==> src/rtl/mem_access_pkg.sv <==
// rtl/mem_access_pkg.sv - shared constants and types for the load/store unit
package mem_access_pkg;

    localparam logic [1:0] SIZE_BYTE = 2'b00;
    localparam logic [1:0] SIZE_HALF = 2'b01;
    localparam logic [1:0] SIZE_WORD = 2'b10;

    localparam logic [1:0] ST_IDLE   = 2'd0;
    localparam logic [1:0] ST_ACCESS = 2'd1;
    localparam logic [1:0] ST_WRITE  = 2'd2;
    localparam logic [1:0] ST_DONE   = 2'd3;

    typedef enum logic [1:0] {
        IDLE   = ST_IDLE,
        ACCESS = ST_ACCESS,
        WRITE  = ST_WRITE,
        DONE   = ST_DONE
    } state_t;

    // Aligned word address holding the addressed byte
    function automatic logic [31:0] word_base(input logic [31:0] a);
        return {a[31:2], 2'b00};
    endfunction

endpackage

==> src/rtl/lane_mux.sv <==
// rtl/lane_mux.sv - sub-word load extraction/extension and store lane merge
module lane_mux
    import mem_access_pkg::*;
(
    input  logic [31:0] word,
    input  logic [15:0] wdata,
    input  logic [1:0]  lane,
    input  logic [1:0]  size,
    input  logic        sign_ext,
    output logic [31:0] load_data,
    output logic [31:0] store_data
);

    logic [7:0]  byte_lane;
    logic [15:0] half_lane;

    // Pick the addressed lane, extend it for loads, and splice new data in for stores
    always_comb begin
        byte_lane  = word[{lane, 3'b000} +: 8];
        half_lane  = word[{lane[1], 4'b0000} +: 16];
        load_data  = word;
        store_data = word;
        case (size)
            SIZE_BYTE: begin
                load_data = {{24{sign_ext & byte_lane[7]}}, byte_lane};
                store_data[{lane, 3'b000} +: 8] = wdata[7:0];
            end
            SIZE_HALF: begin
                load_data = {{16{sign_ext & half_lane[15]}}, half_lane};
                store_data[{lane[1], 4'b0000} +: 16] = wdata[15:0];
            end
            default: begin
                load_data  = word;
                store_data = word;
            end
        endcase
    end

endmodule

==> src/rtl/mem_access_unit.sv <==
// rtl/mem_access_unit.sv - load/store initiator with sub-word RMW and fault checks
module mem_access_unit
    import mem_access_pkg::*;
#(
    parameter int unsigned MEM_BYTES = 800
) (
    input  logic        clk,
    input  logic        reset,
    input  logic        req,
    input  logic        we,
    input  logic [1:0]  size,
    input  logic        sign_ext,
    input  logic [31:0] addr,
    input  logic [31:0] wdata,
    output logic        busy,
    output logic        done,
    output logic        fault,
    output logic [31:0] rdata,
    output logic [31:0] mem_address,
    output logic        mem_write_en,
    output logic [31:0] mem_write_data,
    input  logic [31:0] mem_read_data
);

    state_t      state;
    logic        we_q;
    logic [1:0]  size_q;
    logic        sign_ext_q;
    logic [31:0] addr_q;
    logic [31:0] wdata_q;
    logic [31:0] merge_q;
    logic        fault_q;

    logic [32:0] last_byte;
    logic        req_fault;
    logic [31:0] lane_word;
    logic [31:0] load_data;
    logic [31:0] store_data;

    // Fault decode on the incoming request; range check is 33 bits wide so it never wraps
    always_comb begin
        last_byte = {1'b0, word_base(addr)} + 33'd3;
        req_fault = 1'b0;
        if (size == 2'b11)                           req_fault = 1'b1;
        if (size == SIZE_HALF && addr[0])            req_fault = 1'b1;
        if (size == SIZE_WORD && addr[1:0] != 2'b00) req_fault = 1'b1;
        if (last_byte >= 33'(MEM_BYTES))             req_fault = 1'b1;
    end

    // Loads extract from live RAM data; the merge step works on the captured word
    assign lane_word = (state == WRITE) ? merge_q : mem_read_data;

    lane_mux u_lane_mux (
        .word       (lane_word),
        .wdata      (wdata_q[15:0]),
        .lane       (addr_q[1:0]),
        .size       (size_q),
        .sign_ext   (sign_ext_q),
        .load_data  (load_data),
        .store_data (store_data)
    );

    // Access sequencer: accept, read (and capture for RMW), write back, complete
    always_ff @(posedge clk) begin
        if (reset) begin
            state      <= IDLE;
            we_q       <= 1'b0;
            size_q     <= SIZE_BYTE;
            sign_ext_q <= 1'b0;
            addr_q     <= '0;
            wdata_q    <= '0;
            merge_q    <= '0;
            fault_q    <= 1'b0;
            rdata      <= '0;
        end else begin
            case (state)
                IDLE: begin
                    if (req) begin
                        we_q       <= we;
                        size_q     <= size;
                        sign_ext_q <= sign_ext;
                        addr_q     <= addr;
                        wdata_q    <= wdata;
                        fault_q    <= req_fault;
                        state      <= req_fault ? DONE : ACCESS;
                    end
                end
                ACCESS: begin
                    if (!we_q) begin
                        rdata <= load_data;
                        state <= DONE;
                    end else if (size_q == SIZE_WORD) begin
                        state <= DONE;
                    end else begin
                        merge_q <= mem_read_data;
                        state   <= WRITE;
                    end
                end
                WRITE:   state <= DONE;
                DONE:    state <= IDLE;
                default: state <= IDLE;
            endcase
        end
    end

    // RAM-side and status outputs decoded from the state register
    always_comb begin
        busy           = (state != IDLE);
        done           = (state == DONE);
        fault          = (state == DONE) & fault_q;
        mem_address    = '0;
        mem_write_en   = 1'b0;
        mem_write_data = '0;
        if (state == ACCESS) begin
            mem_address = word_base(addr_q);
            if (we_q && size_q == SIZE_WORD) begin
                mem_write_en   = !reset;
                mem_write_data = wdata_q;
            end
        end else if (state == WRITE) begin
            mem_address    = word_base(addr_q);
            mem_write_en   = !reset;
            mem_write_data = store_data;
        end
    end

endmodule

==> config.mk <==
export PLATFORM = ihp-sg13g2
export DESIGN_NAME = mem_access_unit
export DESIGN_NICKNAME = d
export VERILOG_FILES = /design/src/rtl/mem_access_pkg.sv /design/src/rtl/lane_mux.sv /design/src/rtl/mem_access_unit.sv
export SDC_FILE = /design/constraint.sdc
export NUM_CORES = 1
export LEC_CHECK = 0
export CELL_PAD_IN_SITES_DETAIL_PLACEMENT = 0
export CELL_PAD_IN_SITES_GLOBAL_PLACEMENT = 1
export CORE_MARGIN = 24
export CORE_UTILIZATION = 29
export DETAILED_ROUTE_END_ITERATION = 8
export DONT_BUFFER_PORTS = 1
export PLACE_DENSITY = 0.55
export SYNTH_ARGS = -nofsm -noshare
export SYNTH_HDL_FRONTEND = slang
export SYNTH_SLANG_ARGS = --single-unit
==> constraint.sdc <==
create_clock -name clk -period 1.6 [get_ports clk]
set_clock_uncertainty 0.05 [all_clocks]
set_input_delay 0.08 -clock clk [delete_from_list [all_inputs] [get_ports clk]]
set_output_delay 0.08 -clock clk [all_outputs]
set_load 0.03 [all_outputs]
==> results of run 1 <==
[Yosys cell counts]
library cell	count	area [sq um]
nand2_1	247	1790
dfrbpq_1	135	6610
a21oi_1	113	1030
buf_1	58	421
inv_1	53	288
a221oi_1	49	711
mux2_1	43	780
a22oi_1	39	423
o21ai_1	35	318
and2_1	34	308
nor3_1	14	127
buf_2	13	118
buf_8	9	212
nor2_1	9	65.3
mux4_1	8	305
nand2b_1	5	45.4
nand3_1	4	36.3
nor2b_1	4	36.3
nor4_1	4	43.5
nor3_2	3	49.0
a21o_1	2	25.4
buf_4	2	29.0
nand2_2	2	21.8
or2_1	2	18.1
a21oi_2	1	14.5
and4_1	1	14.5
buf_16	1	45.4
inv_2	1	7.26
nand2b_2	1	14.5
nand4_1	1	10.9
nor2b_2	1	12.7
or3_1	1	12.7
or4_1	1	14.5
tiehi	1	7.26
tielo	1	7.26
[metrics by stage]
step	power [mW]	area (sq um)
global placement	6.00	15700
global route	11.0	19900
detailed placement	6.01	15700
finish	10.6	19900
CTS	10.6	19400
floorplan	5.72	15000
[how the worst min path moves through the flow]
stage | from | endpoint | slack, ns
floorplan | addr[0] | addr_q[0]$_SDFFE_PP0P_ | 0.14
global placement | wdata[23] | wdata_q[23]$_SDFFE_PP0P_ | 0.14
detailed placement | wdata[20] | wdata_q[20]$_SDFFE_PP0P_ | 0.14
CTS | reset | wdata_q[20]$_SDFFE_PP0P_ | -0.24
global route | req | addr_q[10]$_SDFFE_PP0P_ | 0.05
finish | req | addr_q[10]$_SDFFE_PP0P_ | 0.04
[kinds of logic (layout without fill, tap and decap cells)]
logic type,Yosys count,count (layout)
AO/OA/AOI/OAI,239,239
buffers and inverters,137,403
flip-flops,135,135
multiplexers,51,51
other,2,137
AND/OR/NAND/NOR,334,334
[area by class of cell]
class                      instances  area [sq um]
sequential                       135          6620
multi-input combinational        624          6370
fill                            2972         27400
tie                              137           994
inverter                          54           299
timing repair buffer             293          4080
clock inverter                     7          38.1
clock buffer                      49          1500
[metal layers]
metal   track usage  share of wire  vias up
Metal5            0       0.000087        -
Metal4      0.00256          0.025        2
Metal3        0.142           0.47      144
Metal2        0.190           0.50     3542
Metal1            -              -     3874
[critical path, cell delays in order, from the launching register on]
cell      delay (ns)
dfrbpq_2        0.22
buf_8           0.09
nand2_2         0.05
buf_2           0.09
o21ai_1         0.06
a221oi_1        0.30
o21ai_1         0.15
buf_8           0.12
[sequential cells by signal (all words and copies together) (netlist names)]
name        count
size_q          2
addr_q         32
sign_ext_q      1
rdata          32
state           2
we_q            1
merge_q        32
fault_q         1
wdata_q        32
[power by group]
group          internal, mW  switching (mW)
Sequential             4.84           0.189
Combinational         0.624           0.672
Clock                  2.97            1.30
[timing repair]
item | 4_1_cts | 5_1_grt
hold endpoints to repair | 135 | 127
hold buffers | 109 | 5
setup buffers | 22 | 23
resized for setup | 54 | 44
endpoints found under the setup margin | 63 | 87
pin swaps | 13 | 23
==> flow_metrics.py, run 1 <==
metrics = {
    "outcome": {
        "outcome": "finished, violations left",
        "violations": "fanout limit",
    },
    "route": {
        "drt_iter0_drc": 366,
        "wl_metal2_um": 23100,
        "wl_metal4_um": 1150,
        "vias": 7562,
        "wl_metal3_um": 21700,
        "drt-pass1-iter-count": 5,
        "drc_errors": 0,
        "antenna_left": 0,
        "wire_per_inst_um": 35.4,
        "wl_um": 45900,
        "via_per_inst": 5.82,
    },
    "setup_path": {
        "worstSetupPathType": "flip-flop to primary output",
        "r2r-end": "rdata[14]$_SDFFE_PP0P_",
        "endpoint": "mem_write_data[31]",
        "critPathLaunch": "addr_q[1]$_SDFFE_PP0P_",
        "critPathMaxFanout": 6,
        "rr_startpoint": "state[0]$_SDFFE_PP0P_",
        "start_kind": "flip-flop",
        "end_kind": "primary output",
        "regToRegSetupSlack_ns": 0.07,
        "worstPathArrival_ns": 1.46,
        "crit_required_ns": 1.47,
        "rr_worst_depth": 8,
    },
    "sta": {
        "tightest_slew_ns": 0.494,
        "whs_ns": 0.0403,
        "worst_slack_ns": 0.0126,
        "setup_viol": 0,
        "slew_viol_final": 0,
        "fin_crit_ns": 1.59,
        "clock.fmax_mhz": 630,
        "final_hold_viol_count": 0,
        "rsz0062_at_grt": "true",
        "period_share": 0.992,
        "tns_ns": 0,
        "maxSlewHeadroom": 0.803,
        "drv_fanout": 2,
    },
    "clocking": {
        "cts_tree": "built",
        "cts_buffers": 49,
        "clock-root-buffer": "buf_8",
        "clk_pin_slew_worst_paths_ns": 0.03,
        "htreeDepth": 5,
        "clk_path_buf_depth": 3,
        "clock_sinks": 135,
        "insertion_delay_ns": 0.37,
    },
    "final_layout": {
        "fin_nets": 1397,
        "layout_common_cells": "235 x nand2_1, 135 x tiehi, 130 x dfrbpq_1",
        "drive_above_1_share": 0.152,
        "diodes": 0,
        "utilization": 0.421,
        "instances_no_fill": 1299,
        "mostFrequentLayoutCell": "nand2_1",
        "area_delta_synth_final_pct": 42.5,
    },
    "floorplanning": {
        "start_util": 0.296,
        "die_x_um": 268,
        "core_sq_um": 47300,
        "dieArea_sq_um": 71600,
        "rows": 57,
        "ios": 203,
        "dieHeight_um": 268,
        "tapCellCount": 0,
    },
    "placement": {
        "place_congestion": 0.550,
        "place_ws_ns": 0.107,
        "place_hpwl_um": 34900,
        "port-buffer-count": 0,
        "dp.cells": 1085,
    },
    "grt": {
        "grt_use_total": 0.0823,
        "grt_pass1_vias": 8003,
        "overflow": 0,
        "antenna_found_initial": 0,
        "grt_max_degree": 137,
        "grt_pass1_wl_um": 65000,
    },
    "yosys": {
        "synth_simple_gate_area_frac": 0.188,
        "muxShareOfSynthArea": 0.0776,
        "ys_ff_latch": 135,
        "synth_xor_area_frac": 0,
        "synth_comb_area_leader": "simple AND/OR/NAND/NOR gates",
        "ys_types": 35,
        "syn_avg_cell_area_sq_um": 15.6,
        "netlist_instances": 898,
        "ys_seq_area_frac": 0.473,
        "syn_area_sq_um": 14000,
        "synth_compound_area_frac": 0.180,
        "yosys_warnings": 1,
    },
    "worst_hold_path": {
        "hold_path_depth": 4,
        "hp-class": "primary input to flip-flop",
    },
    "power": {
        "leakagePower_nw": 1840,
        "max-vdd-ir-drop_mv": 12.5,
        "p_per_area_nw_per_um2": 533,
    },
    "flow_run": {
        "cap_viol_max_count": 0,
    },
}
No activity file was read; power rests on OpenSTA's default activity.
==> run 2, diff against run 1 <==
Settings changed: CORE_MARGIN 24 to default, PLACE_DENSITY 0.55 to default, PLACE_DENSITY_LB_ADDON from default to 0.1.
==> run 2 against run 1 <==
Effect of this change: the flow finishes with violations (hold timing, fanout limit, setup timing); final area grew 0.14%; count of clock-buffer cells in the layout is the same; die area shrank 9.5%; clock power is essentially flat; critical path type is now flip-flop to flip-flop; wire length shrank 2.7%.
==> flow_metrics.py, run 2 (same netlist as run 1, synthesis figures left out) <==
metrics = {
    "outcome": {
        "outcome": "finished, violations left",
        "violations": "hold timing, fanout limit, setup timing",
    },
    "sta": {
        "rsz0062_at_grt": "true",
        "setup_viol": 1,
        "period_share": 1.00,
        "whs_ns": -0.00598,
        "tightest_slew_ns": 0.420,
        "worst_slack_ns": -0.000313,
        "final_hold_viol_count": 1,
        "tns_ns": -0.000313,
        "drv_fanout": 2,
        "maxSlewHeadroom": 0.833,
        "clock.fmax_mhz": 625,
        "fin_crit_ns": 1.60,
        "slew_viol_final": 0,
    },
    "setup_path": {
        "crit_buf_inv": 11,
        "path_delay_family": "buffers and inverters",
        "worstSetupPathType": "flip-flop to flip-flop",
        "start_kind": "flip-flop",
        "cpMostUsedCell": "buf_1",
        "crit_required_ns": 1.78,
        "worstPathArrival_ns": 1.78,
        "max_stage_delay_ns": 0.19,
        "crit_slowest_cell": "dfrbpq_2",
        "critPathMaxFanout": 5,
        "cp_cell_sequence": "nand2b_2 > buf_8 > buf_16 > mux2_1 > nand2_2 > buf_1 > buf_1 > buf_1 > buf_1 > buf_1 > buf_1 > buf_1 > buf_1 > buf_2 > a221oi_1",
        "end_kind": "flip-flop",
        "regToRegSetupSlack_ns": -0.0003,
    },
    "route": {
        "wire_per_inst_um": 34.2,
        "vias": 7499,
        "via_per_inst": 5.74,
        "antenna_left": 0,
        "wl_um": 44700,
        "drt-pass1-iter-count": 4,
        "drt_iter0_drc": 325,
        "drc_errors": 0,
    },
    "floorplanning": {
        "rows": 57,
        "ios": 203,
        "dieArea_sq_um": 64800,
        "tapCellCount": 0,
        "start_util": 0.296,
        "core_sq_um": 47200,
        "die_x_um": 255,
        "dieHeight_um": 255,
    },
    "final_layout": {
        "instances_no_fill": 1307,
        "fill_cells": 2978,
        "mostFrequentLayoutCell": "nand2_1",
        "utilization": 0.423,
        "design_area_sq_um": 19900,
        "area_delta_synth_final_pct": 42.7,
        "multi_input_area_sq_um": 6330,
        "regArea_sq_um": 6620,
        "diodes": 0,
        "layout_common_cells": "236 x nand2_1, 135 x tiehi, 133 x dlygate4sd3_1",
        "fin_nets": 1405,
        "drive_above_1_share": 0.138,
    },
    "clocking": {
        "clock_sinks": 135,
        "clk_path_buf_depth": 3,
        "cts_buffers": 49,
        "clk_pin_slew_worst_paths_ns": 0.03,
        "insertion_delay_ns": 0.37,
        "clock-root-buffer": "buf_8",
        "htreeDepth": 5,
        "cts_tree": "built",
    },
    "grt": {
        "grt_pass1_vias": 7999,
        "grt_max_degree": 137,
        "grt_pass1_wl_um": 63900,
        "overflow": 0,
        "grt_use_total": 0.0894,
        "antenna_found_initial": 0,
    },
    "flow_run": {
        "cap_viol_max_count": 0,
    },
    "power": {
        "max-vdd-ir-drop_mv": 7.30,
        "leakagePower_nw": 1820,
        "p_per_area_nw_per_um2": 533,
    },
    "worst_hold_path": {
        "hp-class": "primary input to flip-flop",
    },
    "placement": {
        "place_congestion": 0.550,
        "dpl_cell_area_sq_um": 15400,
        "place_hpwl_um": 33300,
        "dp.cells": 1079,
        "port-buffer-count": 0,
    },
}
[run 2: cell type report]
type | count | area share
Sequential cell | 135 | 0.332
Multi-Input combinational cell | 624 | 0.317
Clock buffer | 49 | 0.0754
Tie cell | 137 | 0.0499
Clock inverter | 7 | 0.00191
Inverter | 54 | 0.0152
Timing Repair Buffer | 301 | 0.208
[run 2: path summary, 6_finish.rpt]
check	start	end	depth (start not counted)
hold / removal	req	addr_q[22]$_SDFFE_PP0P_	4
setup reg to reg	state[0]$_SDFFE_PP0P_	rdata[31]$_SDFFE_PP0P_	15
hold reg to reg	addr_q[4]$_SDFFE_PP0P_	addr_q[4]$_SDFFE_PP0P_	2
setup / recovery	state[0]$_SDFFE_PP0P_	rdata[31]$_SDFFE_PP0P_	15
[run 2: tightest hold or removal path, cell delays in order]
cell,delay [ns]
nand2_1,0.05
buf_2,0.14
nand2_1,0.06
a21oi_1,0.05
[run 2: what timing repair did]
item	in CTS	in global routing
gates resized for setup	55	41
hold buffers	133	2
setup buffers	26	13
pin swaps	8	30
endpoints found under the hold margin	135	105
endpoints found under the setup margin	63	69
[run 2: power by group]
| group | internal (mW) | switching, mW |
|---|---|---|
| Combinational | 0.637 | 0.670 |
| Sequential | 4.84 | 0.179 |
| Clock | 2.97 | 1.33 |
| Total | 8.45 | 2.18 |
[run 2: per-layer routing]
metal,vias to the layer above,GRT usage,routed length [um]
Metal4,2,0.00140,516
Metal2,3524,0.215,23600
Metal3,89,0.147,20600
Metal1,3884,-,-
Metal5,-,0,21
[run 2: stage by stage]
step                setup WS, ns  power [mW]
finish                 -0.000313        10.6
global route             -0.0659        11.0
CTS                      -0.0119        10.6
detailed placement        0.0854        5.98
global placement           0.108        5.98
floorplan                  0.312        5.72
==> run 3, diff against run 2 <==
Settings changed: CORE_ASPECT_RATIO from default to 0.75.
==> run 3 against run 2 <==
Effect of this change: the run ends with fanout limit, setup timing unresolved; cell count grew 6.4%; maximum frequency shrank 0.61%; worst hold slack gained 0.017 ns; wire length grew 2.6%; power grew 0.54%; global-route usage grew 0.22 points; die area grew 0.25%; count of clock-buffer cells in the layout is the same; critical path depth shrank 7; sequential power is essentially flat; combinational power grew 6%; largest cell class unchanged; highest routed layer unchanged.
==> flow_metrics.py, run 3 (same netlist as run 1, synthesis figures left out) <==
metrics = {
    "final_layout": {
        "layout_common_cells": "237 x nand2_1, 179 x dlygate4sd3_1, 135 x tiehi",
        "diodes": 0,
        "area_delta_synth_final_pct": 51.5,
        "fin_nets": 1489,
        "mostFrequentLayoutCell": "nand2_1",
        "multi_input_area_sq_um": 6400,
        "regArea_sq_um": 6620,
        "fill_cells": 2918,
        "drive_above_1_share": 0.153,
        "design_area_sq_um": 21200,
    },
    "outcome": {
        "violations": "fanout limit, setup timing",
        "outcome": "finished, violations left",
    },
    "sta": {
        "fin_crit_ns": 1.61,
        "clock.fmax_mhz": 621,
        "drv_fanout": 1,
        "rsz0062_at_grt": "true",
        "tightest_slew_ns": 0.312,
        "setup_viol": 2,
        "slew_viol_final": 0,
        "final_hold_viol_count": 0,
        "whs_ns": 0.0115,
        "worst_slack_ns": -0.0101,
        "period_share": 1.01,
        "maxSlewHeadroom": 0.875,
    },
    "grt": {
        "grt_pass1_vias": 8342,
        "grt_max_degree": 75,
        "overflow": 0,
        "antenna_found_initial": 0,
        "grt_use_total": 0.0916,
        "grt_pass1_wl_um": 65900,
    },
    "floorplanning": {
        "dieHeight_um": 225,
        "die_x_um": 288,
        "ios": 203,
        "rows": 49,
        "tapCellCount": 0,
        "core_sq_um": 46900,
        "start_util": 0.298,
        "dieArea_sq_um": 64900,
    },
    "clocking": {
        "clock-root-buffer": "buf_8",
        "htreeDepth": 5,
        "cts_tree": "built",
        "clk_path_buf_depth": 3,
        "cts_buffers": 49,
        "clk_pin_slew_worst_paths_ns": 0.02,
        "clock_sinks": 135,
        "insertion_delay_ns": 0.38,
    },
    "setup_path": {
        "rr_startpoint": "addr_q[0]$_SDFFE_PP0P_",
        "crit_required_ns": 1.47,
        "worstPathArrival_ns": 1.48,
        "end_kind": "primary output",
        "start_kind": "flip-flop",
        "worstSetupPathType": "flip-flop to primary output",
        "critPathMaxFanout": 8,
        "critPathLaunch": "state[0]$_SDFFE_PP0P_",
    },
    "placement": {
        "place_hpwl_um": 33500,
        "dpl_cell_area_sq_um": 15600,
        "port-buffer-count": 0,
        "place_ws_ns": 0.129,
        "place_congestion": 0.537,
    },
    "power": {
        "leakagePower_nw": 1750,
        "p_per_area_nw_per_um2": 505,
        "max-vdd-ir-drop_mv": 7.12,
        "p_total_mw": 10.7,
    },
    "route": {
        "via_per_inst": 5.52,
        "wl_metal2_um": 22900,
        "wl_um": 45900,
        "vias": 7683,
        "antenna_left": 0,
        "drt-pass1-iter-count": 5,
        "drt_iter0_drc": 316,
        "drc_errors": 0,
        "wl_metal3_um": 22500,
        "wire_per_inst_um": 33.0,
        "wl_metal4_um": 554,
    },
    "flow_run": {
        "cap_viol_max_count": 0,
    },
    "worst_hold_path": {
        "hold_path_startpoint": "req",
        "hp-class": "primary input to flip-flop",
    },
}
-- run 3: cell count changes in the layout (fill, tap and decap cells not counted), moves of 2 or more --
cell           previous run  this run
buf_4                    31        20
nand2b_2                  4         2
dlygate4sd3_1           133       179
a21oi_2                   1         8
mux2_2                    7        10
buf_8                    55        71
and2_2                    2        24
and2_1                   32        10
nand2b_1                  2         4
mux2_1                   36        33
a21oi_1                 113       106
buf_1                    82       118
-- run 3: critical path, cell delays in order (launching register included) --
cell,delay [ns]
dfrbpq_2,0.19
nand2b_2,0.13
buf_8,0.10
buf_2,0.09
buf_8,0.09
mux2_1,0.14
nand2_2,0.06
o21ai_1,0.18
buf_8,0.13
-- run 3: path summary, 6_finish.rpt --
path / endpoint / slack, ns / cells after the start
worst max-delay path: mem_write_data[31] / -0.01 / 8
worst min-delay path: fault_q$_SDFFE_PP0P_ / 0.01 / 4
worst max register to register: rdata[0]$_SDFFE_PP0P_ / 0.01 / 16
worst min register to register: addr_q[2]$_SDFFE_PP0P_ / 0.24 / 2
-- run 3: repair_timing --
| item | CTS | global route |
|---|---|---|
| pin swaps | 21 | 28 |
| setup endpoints to repair | 59 | 138 |
| setup buffers | 40 | 28 |
| hold buffers | 179 | 0 |
| endpoints found under the hold margin | 135 | 0 |
| resized for setup | 66 | 69 |
-- run 3: cell type report --
type,count,area share
inverters,54,0.0143
flip-flops and latches,135,0.313
tie cells,137,0.0470
multi-input cells,624,0.302
clock inverters,7,0.00180
clock buffers,49,0.0710
repair buffers,385,0.251
-- run 3: per-stage QoR --
| step | setup TNS (ns) | std cells | utilization |
|---|---|---|---|
| 2_1_floorplan | 0 | 1033 | - |
| 6_report | -0.0131 | 1391 | 0.452 |
| 4_1_cts | -0.229 | 1353 | 0.441 |
| 5_1_grt | -3.15 | 1391 | 0.452 |
| 3_5_place_dp | 0 | 1078 | 0.333 |
| 3_3_place_gp | 0 | 1078 | 0.333 |
-- run 3: report_power, final --
group	total [mW]	internal, mW	switching, mW
clock	4.27	2.98	1.30
combinational	1.39	0.717	0.673
sequential	5.03	4.84	0.187
-- run 3: metal layers --
| metal | global-route usage | part of all wire |
|---|---|---|
| Metal5 | 0 | 0.00085 |
| Metal2 | 0.206 | 0.50 |
| Metal3 | 0.164 | 0.49 |
| Metal4 | 0 | 0.012 |
